<file path="config.mk">
export PLATFORM = ihp-sg13g2
export DESIGN_NAME = expr_eval
export DESIGN_NICKNAME = d
export VERILOG_FILES = /design/src/rtl/expr_eval.sv
export SDC_FILE = /design/constraint.sdc
export NUM_CORES = 1
export LEC_CHECK = 0
export ABC_AREA = 1
export BUFFER_PORTS_ARGS = -buffer_cell sg13g2_buf_2
export CELL_PAD_IN_SITES_DETAIL_PLACEMENT = 1
export CELL_PAD_IN_SITES_GLOBAL_PLACEMENT = 2
export CORE_ASPECT_RATIO = 1.25
export CORE_MARGIN = 20
export CORE_UTILIZATION = 31
export CTS_BUF_LIST = sg13g2_buf_4 sg13g2_buf_8 sg13g2_buf_16
export DETAILED_ROUTE_END_ITERATION = 8
export GPL_ROUTABILITY_DRIVEN = 0
export PLACE_DENSITY_LB_ADDON = 0.1
export SYNTH_ARGS = -nofsm -noshare
export SYNTH_HDL_FRONTEND = slang
export SYNTH_SLANG_ARGS = --single-unit
</file>
<file path="constraint.sdc">
create_clock -name clk_i -period 2.95 [get_ports clk_i]
set_input_delay 0.59 -clock clk_i [delete_from_list [all_inputs] [get_ports clk_i]]
set_output_delay 0.59 -clock clk_i [all_outputs]
set_load 0.005 [all_outputs]
</file>
<file path="src/rtl/expr_eval.sv">
// expr_eval
//   Evaluates a stream of single-digit ASCII expressions built from '+' and
//   '*'. Multiplication binds tighter than addition. The block publishes the
//   running value, a flag that is set while the input so far forms a complete
//   expression, and sticky syntax-error and overflow flags.
//
//   State table
//     state | meaning
//     IDLE  | no character consumed since reset
//     NUM   | last character was a digit; the expression is complete
//     OP    | last character was an operator; a digit must follow
//     ERR   | syntax error seen; only clr_i leaves this state
//
//   Ports
//     clk_i     in  1  clock; all state changes on the rising edge
//     clr_i     in  1  synchronous active-high reset; overrides in_vld_i
//     in_i      in  8  ASCII character: '0'-'9', '+' or '*'
//     in_vld_i  in  1  in_i is consumed this cycle
//     value_o   out W  registered running value (sum + prod) mod 2**W
//     ok_o      out 1  input so far forms a complete valid expression
//     err_o     out 1  sticky syntax error
//     ovf_o     out 1  sticky arithmetic overflow
module expr_eval #(
   parameter int W = 16
) (
   input  logic         clk_i,
   input  logic         clr_i,
   input  logic [7:0]   in_i,
   input  logic         in_vld_i,
   output logic [W-1:0] value_o,
   output logic         ok_o,
   output logic         err_o,
   output logic         ovf_o
);

   localparam logic [1:0] IDLE = 2'd0;
   localparam logic [1:0] NUM  = 2'd1;
   localparam logic [1:0] OP   = 2'd2;
   localparam logic [1:0] ERR  = 2'd3;

   localparam logic PEND_ADD = 1'b0;
   localparam logic PEND_MUL = 1'b1;

   localparam logic [7:0] CH_0    = 8'h30;
   localparam logic [7:0] CH_9    = 8'h39;
   localparam logic [7:0] CH_PLUS = 8'h2B;
   localparam logic [7:0] CH_STAR = 8'h2A;

   logic [1:0]   state_q, state_d;
   logic [W-1:0] sum_q, sum_d;
   logic [W-1:0] prod_q, prod_d;
   logic         pend_q, pend_d;
   logic [W-1:0] value_q, value_d;
   logic         ok_q, ok_d;
   logic         err_q, err_d;
   logic         ovf_q, ovf_d;

   logic         is_digit;
   logic [7:0]   digit_byte;
   logic [3:0]   digit;
   logic [W+3:0] mul_full;
   logic [W:0]   acc_full;
   logic [W:0]   val_full;
   logic         ovf_hit;

   assign is_digit   = (in_i >= CH_0) && (in_i <= CH_9);
   assign digit_byte = in_i - CH_0;
   assign digit      = digit_byte[3:0];

   // Wide products/sums so that any carry above bit W-1 is visible.
   assign mul_full = {4'b0000, prod_q} * {{W{1'b0}}, digit};
   assign acc_full = {1'b0, sum_q} + {1'b0, prod_q};

   always_comb begin
      state_d  = state_q;
      sum_d    = sum_q;
      prod_d   = prod_q;
      pend_d   = pend_q;
      ovf_hit  = 1'b0;

      if (in_vld_i && (state_q != ERR)) begin
         case (state_q)
            IDLE, OP: begin
               if (is_digit) begin
                  if (pend_q == PEND_MUL) begin
                     prod_d  = mul_full[W-1:0];
                     ovf_hit = |mul_full[W+3:W];
                  end else begin
                     prod_d  = {{(W-4){1'b0}}, digit};
                  end
                  state_d = NUM;
               end else begin
                  state_d = ERR;
               end
            end
            NUM: begin
               if (in_i == CH_PLUS) begin
                  sum_d   = acc_full[W-1:0];
                  ovf_hit = acc_full[W];
                  prod_d  = '0;
                  pend_d  = PEND_ADD;
                  state_d = OP;
               end else if (in_i == CH_STAR) begin
                  pend_d  = PEND_MUL;
                  state_d = OP;
               end else begin
                  state_d = ERR;
               end
            end
            default: state_d = ERR;
         endcase

         // Entering ERR discards this character's arithmetic entirely.
         if (state_d == ERR) begin
            sum_d   = sum_q;
            prod_d  = prod_q;
            pend_d  = pend_q;
            ovf_hit = 1'b0;
         end
      end
   end

   assign val_full = {1'b0, sum_d} + {1'b0, prod_d};

   always_comb begin
      value_d = value_q;
      ok_d    = ok_q;
      err_d   = err_q;
      ovf_d   = ovf_q;
      if (in_vld_i && (state_q != ERR)) begin
         if (state_d == ERR) begin
            err_d = 1'b1;
            ok_d  = 1'b0;
         end else begin
            value_d = val_full[W-1:0];
            ok_d    = (state_d == NUM);
            ovf_d   = ovf_q | ovf_hit | val_full[W];
         end
      end
   end

   always_ff @(posedge clk_i) begin
      if (clr_i) begin
         state_q <= IDLE;
         sum_q   <= '0;
         prod_q  <= '0;
         pend_q  <= PEND_ADD;
         value_q <= '0;
         ok_q    <= 1'b0;
         err_q   <= 1'b0;
         ovf_q   <= 1'b0;
      end else begin
         state_q <= state_d;
         sum_q   <= sum_d;
         prod_q  <= prod_d;
         pend_q  <= pend_d;
         value_q <= value_d;
         ok_q    <= ok_d;
         err_q   <= err_d;
         ovf_q   <= ovf_d;
      end
   end

   assign value_o = value_q;
   assign ok_o    = ok_q;
   assign err_o   = err_q;
   assign ovf_o   = ovf_q;

endmodule

</file>
* Word level (Yosys, flattened, before mapping) *
Cells that the tools add are included.

word-level totals
  RAM bits = 0
  memories = 0
  latch bits = 0
  input bits = 11
  flip-flop bits (word level) = 54
  output and inout bits = 19
  bits in read-only memories = 0

operators by class
  $mul = 1
  bitwise operators = 4
  add/subtract/negate cells = 3
  shift operators = 0
  $lt $le $gt $ge = 2
  div/mod/pow operators = 0
  reduce and logical (&&, ||, !) cells = 9
  equal/unequal tests = 8
  mux-type cells = 25

operators with widths
  cell                 count
  $mux 16              9
  $add 16x16->17       2
  $pmux 16 s2          1
  $mul 16x4->20        1
  $eq 8x6->1 const B   2
  $mux 1               10
  $ge 8x6->1 const B   1
  $le 8x6->1 const B   1
  $eq 2x2->1 const B   3
  $mux 2               3
  $eq 2x1->1 const B   2
  $pmux 2 s2           1
  $reduce_and 2->1     2
  $reduce_and 4->1     1
  $reduce_or 4->1      1
  $sub 4x1->4 const B  1
  $logic_and 1x1->1    2
  $logic_not 2->1      1
  $ne 2x2->1 const B   1
  $not 1->1            2
  $or 1x1->1           2
  $pmux 1 s2           1
  $reduce_bool 2->1    1
  $reduce_or 2->1      1

* Longest topological paths before layout *
Gate-level depths: netlist (run 1).

  depth after elaboration = 10
  mapped depth = 37
  gate-level depth less buffers = 36

* Worst setup path after synthesis (run 1) *
OpenSTA, ideal clock, no wires.

  path type = input -> register
  start point = input port in_i[3]
  end point = register value_q[15] (netlist: value_o[15])
  arrival = 2.766 ns
  stages = 30
  data required time = 2.825 ns
  path slack = 0.059 ns
  cell sequence = buf_16 nand2_2 nand2_2 a21oi_1 inv_4 xnor2_1 xnor2_1 xnor2_1 o21ai_1 nand2_2 o21ai_1 nor2_1 o21ai_1 nand2_2 nand3_1 nand2_2 nand2_2 nand2_2 nand2_2 nand3_1 nand2_2 nand2_2 nor2_2 nor2b_2 nor2b_2 nand2_2 nand2_2 nand2_2 nand2_2 a21oi_2

between the ends
  cells in the longest elaborated chain, start to end = 9

ends and longest elaborated chain
  item                                                                   line  RTL
  start: declaration                                                     28    input logic [7:0] in_i,
  parallel branches: the longest is 9 deep, another holds $mul 16x4->20  --
  end signal: assignment                                                 157   value_q <= value_d;
  end: declaration                                                       53    logic [W-1:0] value_q, value_d;

Parallel ways; which one is timed is not known. The select of a mux whose other input is x is not followed.
A chain may end at the register's enable or synchronous reset.

* Worst setup path in the final report (run 1) *
  start point = input port in_i[2]
  end point = register value_q[13] (netlist: value_o[13])

Same word-level chain as after synthesis.

==> results.cfg, run 1 <==
[run_status]
status = finished, violations left
failed_checks = negative setup slack

[setup_path]
crit_path_end_kind = flip-flop
crit_start = in_i[2]
crit_path_frequent_cell = nand2_2
critical_path_class = input pin to flip-flop
critPathArrivalTime_ns = 3.12
rr_startpoint = prod_q[2]
critPathLaunchType = input pin
slowest_stage = a221oi_1
slowest_delay_ns = 0.15
cp.required_ns = 3.01
cp_max_fo = 7

[flow_run]
cap_violations = 0

[floorplan]
die_h_um = 249
initial_core_util_pct = 31.7
io_pins = 30
die_area_mm2 = 0.0514
core-area_mm2 = 0.0340
taps = 0
die_x_um = 207
rows = 54

[clock_network]
insertion_delay_ns = 0.18
cts_buffer_depth = 2
path_clk_slew_ns = 0.03
clock_sinks = 54
htree_levels = 3
cts_tree = done
cts_hold_buf = 0
root_buffer = buf_8
cts_buffers = 9

[drt]
totalWireLength_um = 27800
wl_per_cell_um = 20.2
avgViaCountPerCell = 4.92
drc_errors = 0
antenna_left = 0
drtPass1Iterations = 4
num_vias = 6778
drtIter0Drc = 233

[power_and_ir_drop]
vdd_drop_max_v = 0.00294
powerDensity_mw_per_mm2 = 113
power.leakage_nw = 1140

[global_routing]
grt_pass1_wl_um = 45500
grt_max_degree = 9
antenna_found_initial = 0
grt_overflow = 0
grt_pass1_vias = 7300
grt_usage_pct = 7.59

[timing]
holdWs_ns = 0.296
fmax_mhz = 326
finClkSkew_ns = 0.00467
worst_pin_slew_ns = 0.286
drv_slew = 0
finalWorstSetupSlack_ns = -0.119
final.period_utilization_pct = 104
period_minus_slack_ns = 3.07
rsz0062_at_grt = yes
relSlewSlack_pct = 88.6
hold_violations = 0
setup_viol = 11
drv_fanout = 0
setup_tns_ns = -0.576

[yosys]
post-synth-top-count-cell = nand2_1
netlist_area_mm2 = 0.0108
yosys-top-cells-area = dfrbpq_1 25%, nand2_1 14%, xnor2_1 8.6%, nor2_1 7.8%, inv_1 5.3%
synth.largest_area_cell = dfrbpq_1
synth_top_flop_cell = dfrbpq_1
synth.distinct_cells = 34
synth_common_cells = 213 x nand2_1, 116 x nor2_1, 106 x inv_1, 64 x xnor2_1, 63 x a21oi_1
yosysSeqAreaShare_pct = 24.5
synth_top_area_share_pct = 24.5
avgSynthCellArea_um2 = 11.3
syn-instance-count = 955
ys_seq_elements = 54
ys_warn_count = 1

[worst_hold_path]
hp-class = flip-flop to flip-flop
min-delay-start = err_o

[place]
dp_cells = 1274
place_hpwl_um = 21700
placed_area_mm2 = 0.0129
port_buffers = 29

[finish]
area_growth_pct = 32.4
layout.cells.non_filler = 1377
nFillCells = 2751
nNetsFinal = 1388
design_area_mm2 = 0.0143
diodes = 0
drive_gt1_share_pct = 13.1
==> cells in the final DEF (no fill, tap or decap) <==
cell / n
nand2b_2: 1
buf_1: 344
inv_8: 1
buf_2: 40
buf_8: 16
buf_4: 3
nand3_1: 60
nor3_1: 4
and2_1: 10
inv_4: 5
dfrbpq_1: 54
a22oi_1: 6
nor2b_1: 18
inv_1: 107
a221oi_1: 3
a21oi_1: 58
xnor2_1: 64
nor2_1: 111
inv_2: 4
nand3b_1: 1
nor4_1: 1
nor2b_2: 6
nor4_2: 2
nand2b_1: 26
xor2_1: 27
nand4_1: 6
o21ai_1: 46
nand2_2: 75
nand2_1: 190
nor2_2: 10
tiehi: 54
or2_1: 3
a21o_1: 3
buf_16: 6
a21oi_2: 12
==> where the power goes <==
group / switching, W / internal, W
logic: 0.0000852 / 0.0000653
clock network: 0.000207 / 0.000227
registers: 0.00000809 / 0.00102
==> registers in the layout (all words and copies together), names as in the netlist <==
signal	flops
pend_q	1
err_o	1
ovf_o	1
sum_q	16
ok_o	1
state_q	2
value_o	16
prod_q	16
==> worst max-delay path, delay by kind of cell <==
kind	cells	cell delay, ns
buffers and inverters	5	0.37
AND/OR/NAND/NOR	19	1.38
XOR/XNOR	2	0.24
AO/OA/AOI/OAI	5	0.53
==> kinds of logic after synthesis <==
group           count (synthesis)  synth area share (%)
buf+inv                       157                  11.9
compound gates                128                  11.5
flops                          54                  24.5
xor+xnor                       91                  12.2
simple gates                  524                  39.8
other cells                     1                0.0673
==> through the flow <==
stage	worst slack [ns]	power (W)	utilization [%]
floorplan	0.0594	0.00111	-
global placement	-0.320	0.00115	38.0
detailed placement	-0.392	0.00115	38.0
CTS	-0.0140	0.00160	41.1
global route	-0.365	0.00167	42.0
finish	-0.119	0.00161	42.0
==> final cells by class <==
type | instances | area [um2] | area share, %
clock buffers | 9 | 212 | 1.49
clock inverters | 2 | 10.9 | 0.0762
inverters | 115 | 673 | 4.71
multi-input cells | 743 | 7020 | 49.1
flip-flops and latches | 54 | 2650 | 18.5
tie cells | 54 | 392 | 2.74
repair buffers | 400 | 3340 | 23.4
==> layer usage <==
layer / global-route usage (%) / wire, um
Metal2: 19.4 / 15400
Metal3: 11.5 / 11800
Metal4: 0.353 / 703
Metal5: 0 / 0
==> final timing paths <==
check                     end  slack [ns]  cells past startpoint
hold / removal          err_o        0.30                      2
setup reg to reg  value_o[15]        0.07                     34
hold reg to reg         err_o        0.30                      2
setup / recovery  value_o[13]       -0.12                     31
==> timing repair <==
action,in CTS,in global routing
endpoints found under the hold margin,0,0
gates resized for setup,28,47
setup buffers,88,42
pin swaps,26,36
setup endpoints to repair,6,18
gates cloned,0,0
Note: power is estimated with default switching activity, not from simulation.
==> inputs of run 2 (changes only) <==
==> constraint.sdc (replaced) <==
create_clock -name clk_i -period 3.2 [get_ports clk_i]
set_input_delay 0.64 -clock clk_i [delete_from_list [all_inputs] [get_ports clk_i]]
set_output_delay 0.64 -clock clk_i [all_outputs]
set_load 0.1 [all_outputs]
==> run 2 against run 1 <==
The run now ends clean. Wire length fell by 8.7%. Count of clock-buffer cells in the layout unchanged. Register-to-register slack improved by 0.15 ns. Clock skew up 0.00075 ns. Via count decreased by 7.5%. Worst hold slack lost 0.0095 ns. Non-clock buffer count down 167. Sequential cell count unchanged. Clock power shrank 10%. Worst setup slack better by 0.14 ns. Critical endpoint is now value_o[15]. Highest routed layer unchanged.
==> results.cfg, run 2 (synthesis gave the netlist of run 1 again) <==
[setup_path]
r2r.worst_path.cells = 33
cp_max_fo = 8
rrSetupSlack_ns = 0.22
crit_path_end_kind = flip-flop
critPathLaunchType = input pin
slowest_stage = buf_1
slowest_delay_ns = 0.19
critical_path_class = input pin to flip-flop
rr_startpoint = prod_q[1]
critPathArrivalTime_ns = 3.24
timing.rr.end = value_o[15]
cp.required_ns = 3.27

[power_and_ir_drop]
powerDensity_mw_per_mm2 = 118
power.leakage_nw = 1240
switching_share_pct = 20.9
pwr-share-comb_pct = 11.3
pwr-share-clk_pct = 26.0
power.internal_w = 0.00119
p_switching_w = 0.000315
power_frac_seq_pct = 62.7
vdd_drop_max_v = 0.00225

[floorplan]
core-area_mm2 = 0.0340
die_x_um = 207
rows = 54
taps = 0
die_area_mm2 = 0.0514
io_pins = 30
die_h_um = 249
initial_core_util_pct = 31.7

[worst_hold_path]
min-delay-start = err_o
holdPathStages = 2
holdPathEnd = err_o
hp-class = flip-flop to flip-flop

[finish]
nFillCells = 2755
layout_common_cells = 201 x nand2_1, 188 x buf_1, 110 x nor2_1
nNetsFinal = 1221
design_area_mm2 = 0.0128
diodes = 0
drive_gt1_share_pct = 13.1
area_growth_pct = 18.3
final_core_util_pct = 37.5
mostFrequentLayoutCell = nand2_1
layout.cells.non_filler = 1210

[timing]
relSlewSlack_pct = 87.4
finalWorstSetupSlack_ns = 0.0234
setup_viol = 0
final.period_utilization_pct = 99.3
drv_slew = 0
hold_violations = 0
holdWs_ns = 0.287
finClkSkew_ns = 0.00541
drv_fanout = 0
period_minus_slack_ns = 3.18
fmax_mhz = 315
worst_pin_slew_ns = 0.316
rsz0062_at_grt = yes

[place]
port_buffers = 29
place_hpwl_um = 20600
preCtsSetupSlack_ns = -0.157
dp_cells = 1146
placed_area_mm2 = 0.0120

[drt]
totalWireLength_um = 25400
avgViaCountPerCell = 5.18
antenna_left = 0
num_vias = 6269
drc_errors = 0
drtPass1Iterations = 4
wl_per_cell_um = 21.0
drtIter0Drc = 219

[global_routing]
grt_usage_pct = 6.66
antenna_found_initial = 0
grt_overflow = 0
grt_max_degree = 9
grt_pass1_wl_um = 39600
grt_pass1_vias = 6452

[clock_network]
path_clk_slew_ns = 0.03
htree_levels = 3
cts_buffer_depth = 2
clock_sinks = 54
insertion_delay_ns = 0.19
cts_tree = done
root_buffer = buf_8
cts_buffers = 9

[run_status]
status = finished, final reports clean

[flow_run]
cap_violations = 0
[run 2: changes by cell type in the layout (fill, tap and decap cells not counted), moves of 2 or more]
| cell | change |
|---|---|
| buf_2 | -2 |
| nand2_1 | +11 |
| nand2_2 | -11 |
| nor4_2 | -2 |
| buf_1 | -156 |
| buf_4 | -2 |
| nor4_1 | +2 |
| buf_8 | -2 |
| inv_2 | +2 |
| buf_16 | -5 |
[run 2: per-layer routing]
metal,GRT usage (%),part of all wire (%),wire (um)
Metal5,0,0,0
Metal4,0,1.5,390
Metal3,10.6,44,11100
Metal2,16.7,55,13900
[run 2: power by group through the flow]
stage                     Clock, W  Sequential [W]  Combinational (W)
after global routing      0.000429        0.000944           0.000186
after detailed placement         0        0.000953           0.000166
after CTS                 0.000403        0.000943           0.000167
after floorplan                  0         0.00101          0.0000675
after global placement           0        0.000953           0.000165
final                     0.000391        0.000943           0.000170
[run 2: per-stage QoR]
stage	power, W	TNS, ns
after CTS	0.00151	0
after global placement	0.00112	-0.432
after floorplan	0.00108	0
final	0.00150	0
after detailed placement	0.00112	-0.547
after global routing	0.00156	-0.879
[run 2: final cells by class]
type                            count  area [um2]  area share (%)
Sequential cell                    54        2650            20.7
Clock inverter                      2        10.9          0.0853
Clock buffer                        9         212            1.66
Timing Repair Buffer              233        1890            14.8
Inverter                          115         659            5.16
Tie cell                           54         392            3.07
Multi-Input combinational cell    743        6960            54.5
[run 2: timing repair]
item,4_1_cts,5_1_grt
resized for setup,0,39
hold endpoints to repair,0,0
hold buffers,0,0
setup endpoints to repair,0,6
setup buffers,0,55
[run 2: how the worst max path moves through the flow]
| stage | cells after the start | endpoint | start |
|---|---|---|---|
| after floorplan | 30 | value_o[15] | in_i[3] |
| after global placement | 29 | value_o[13] | in_i[2] |
| after detailed placement | 34 | value_o[15] | in_i[2] |
| after CTS | 29 | value_o[15] | in_i[2] |
| after global routing | 33 | value_o[15] | in_i[2] |
| final | 33 | value_o[15] | in_i[2] |
[run 2: critical path, delay by kind of cell]
family / cells / cell delay, ns
compound gates: 2 / 0.18
buf+inv: 12 / 0.94
simple gates: 19 / 1.47
==> inputs of run 3 (changes only) <==
Clock period 3.2 ns to 3.94 ns, I/O delays scaled along.
==> run 3 against run 2 <==
Sequential power down 19%. Final cell count decreased by 14%. Via count down 11%. Register-to-register slack better by 0.79 ns. Largest cell class unchanged.
==> results.cfg, run 3 (synthesis gave the netlist of run 1 again) <==
[clock_network]
cts_buffer_depth = 2
insertion_delay_ns = 0.18
cts_tree = done
cts_hold_buf = 0
htree_levels = 3
cts_buffers = 9
cts_setup_buffers = 0
path_clk_slew_ns = 0.03
root_buffer = buf_8
cts_resized = 0
clock_sinks = 54

[drt]
drc_errors = 0
antenna_left = 0
totalWireLength_um = 23000
drtIter0Drc = 172
avgViaCountPerCell = 5.38
drtPass1Iterations = 4
wl_per_cell_um = 22.2
num_vias = 5580

[finish]
diodes = 0
mostFrequentLayoutCell = nand2_1
final_core_util_pct = 33.2
layout_common_cells = 213 x nand2_1, 116 x nor2_1, 108 x inv_1
design_area_mm2 = 0.0113
layout.cells.non_filler = 1038
area_growth_pct = 4.47
drive_gt1_share_pct = 11.4
nNetsFinal = 1049

[global_routing]
grt_pass1_vias = 6227
grt_usage_pct = 6.28
antenna_found_initial = 0
grt_max_degree = 9
grt_pass1_wl_um = 37500
grt_overflow = 0

[timing]
worst_pin_slew_ns = 0.394
period_minus_slack_ns = 3.48
drv_fanout = 0
drv_slew = 0
setup_tns_ns = 0
finClkSkew_ns = 0.00532
hold_violations = 0
setup_viol = 0
rsz0062_at_grt = no
relSlewSlack_pct = 84.3
final.period_utilization_pct = 88.4
fmax_mhz = 287

[setup_path]
crit_path_end_kind = flip-flop
critPathLaunchType = input pin
cp_max_fo = 8
cp.required_ns = 4.00
critPathArrivalTime_ns = 3.54
crit_path_frequent_cell = nand2_2
slowest_delay_ns = 0.20
slowest_stage = buf_1
critical_path_class = input pin to flip-flop

[power_and_ir_drop]
vdd_drop_max_v = 0.00244
power.leakage_nw = 1350
total_power_w = 0.00121
powerDensity_mw_per_mm2 = 107

[place]
dp_cells = 1027
placed_area_mm2 = 0.0111
port_buffers = 29
place_hpwl_um = 19600

[worst_hold_path]
hp-class = flip-flop to flip-flop

[floorplan]
rows = 54
initial_core_util_pct = 31.7
taps = 0
die_h_um = 249
die_x_um = 207
die_area_mm2 = 0.0514
core-area_mm2 = 0.0340
io_pins = 30

[flow_run]
cap_violations = 0

[run_status]
status = finished, final reports clean
-- run 3: cell count changes in the layout (fill, tap and decap cells not counted), moves of 5 or more --
cell,change
nor2_1,+6
nand2_2,-12
nor2_2,-6
buf_2,-7
buf_8,-5
buf_1,-158
nand2_1,+12
-- run 3: final timing paths --
path / startpoint / to / slack [ns] / cells past startpoint
worst max-delay path: in_i[2] / value_o[15] / 0.46 / 29
worst min-delay path: err_o / err_o / 0.29 / 2
worst max register to register: prod_q[1] / value_o[15] / 1.01 / 30
worst min register to register: err_o / err_o / 0.29 / 2
-- run 3: worst max-delay path, delay by kind of cell --
kind	cells	cell delay, ns
xor gates and xnor gates	5	0.64
and+or+nand+nor	18	1.34
AOI/OAI and AO/OA	3	0.32
buffers and inverters	3	0.47
-- run 3: power by group --
group / internal (W) / total, W / switching [W]
clock network: 0.000170 / 0.000315 / 0.000144
registers: 0.000760 / 0.000766 / 0.00000560
logic: 0.0000250 / 0.000128 / 0.000103
-- run 3: cell type report --
cell class	instances	area, um2
fillers	2719	22700
multi-input cells	743	6860
flip-flops and latches	54	2650
inverters	115	657
repair buffers	61	499
tie cells	54	392
clock buffers	9	212
clock inverters	2	10.9
-- run 3: metal layers --
layer / share of wire, % / track usage (%) / vias to the layer above / routed length, um
Metal5: 0 / 0 / - / 0
Metal4: 0.069 / 0 / 0 / 16
Metal3: 47 / 10.6 / 13 / 10800
Metal2: 53 / 14.9 / 2455 / 12200
Metal1: - / - / 3112 / -
-- run 3: metrics by stage --
stage          worst slack [ns]  hold WS, ns
5_1_grt                  0.0705        0.323
3_3_place_gp              0.260        0.284
2_1_floorplan             0.851        0.356
6_report                  0.457        0.287
4_1_cts                   0.442        0.292
3_5_place_dp              0.254        0.282
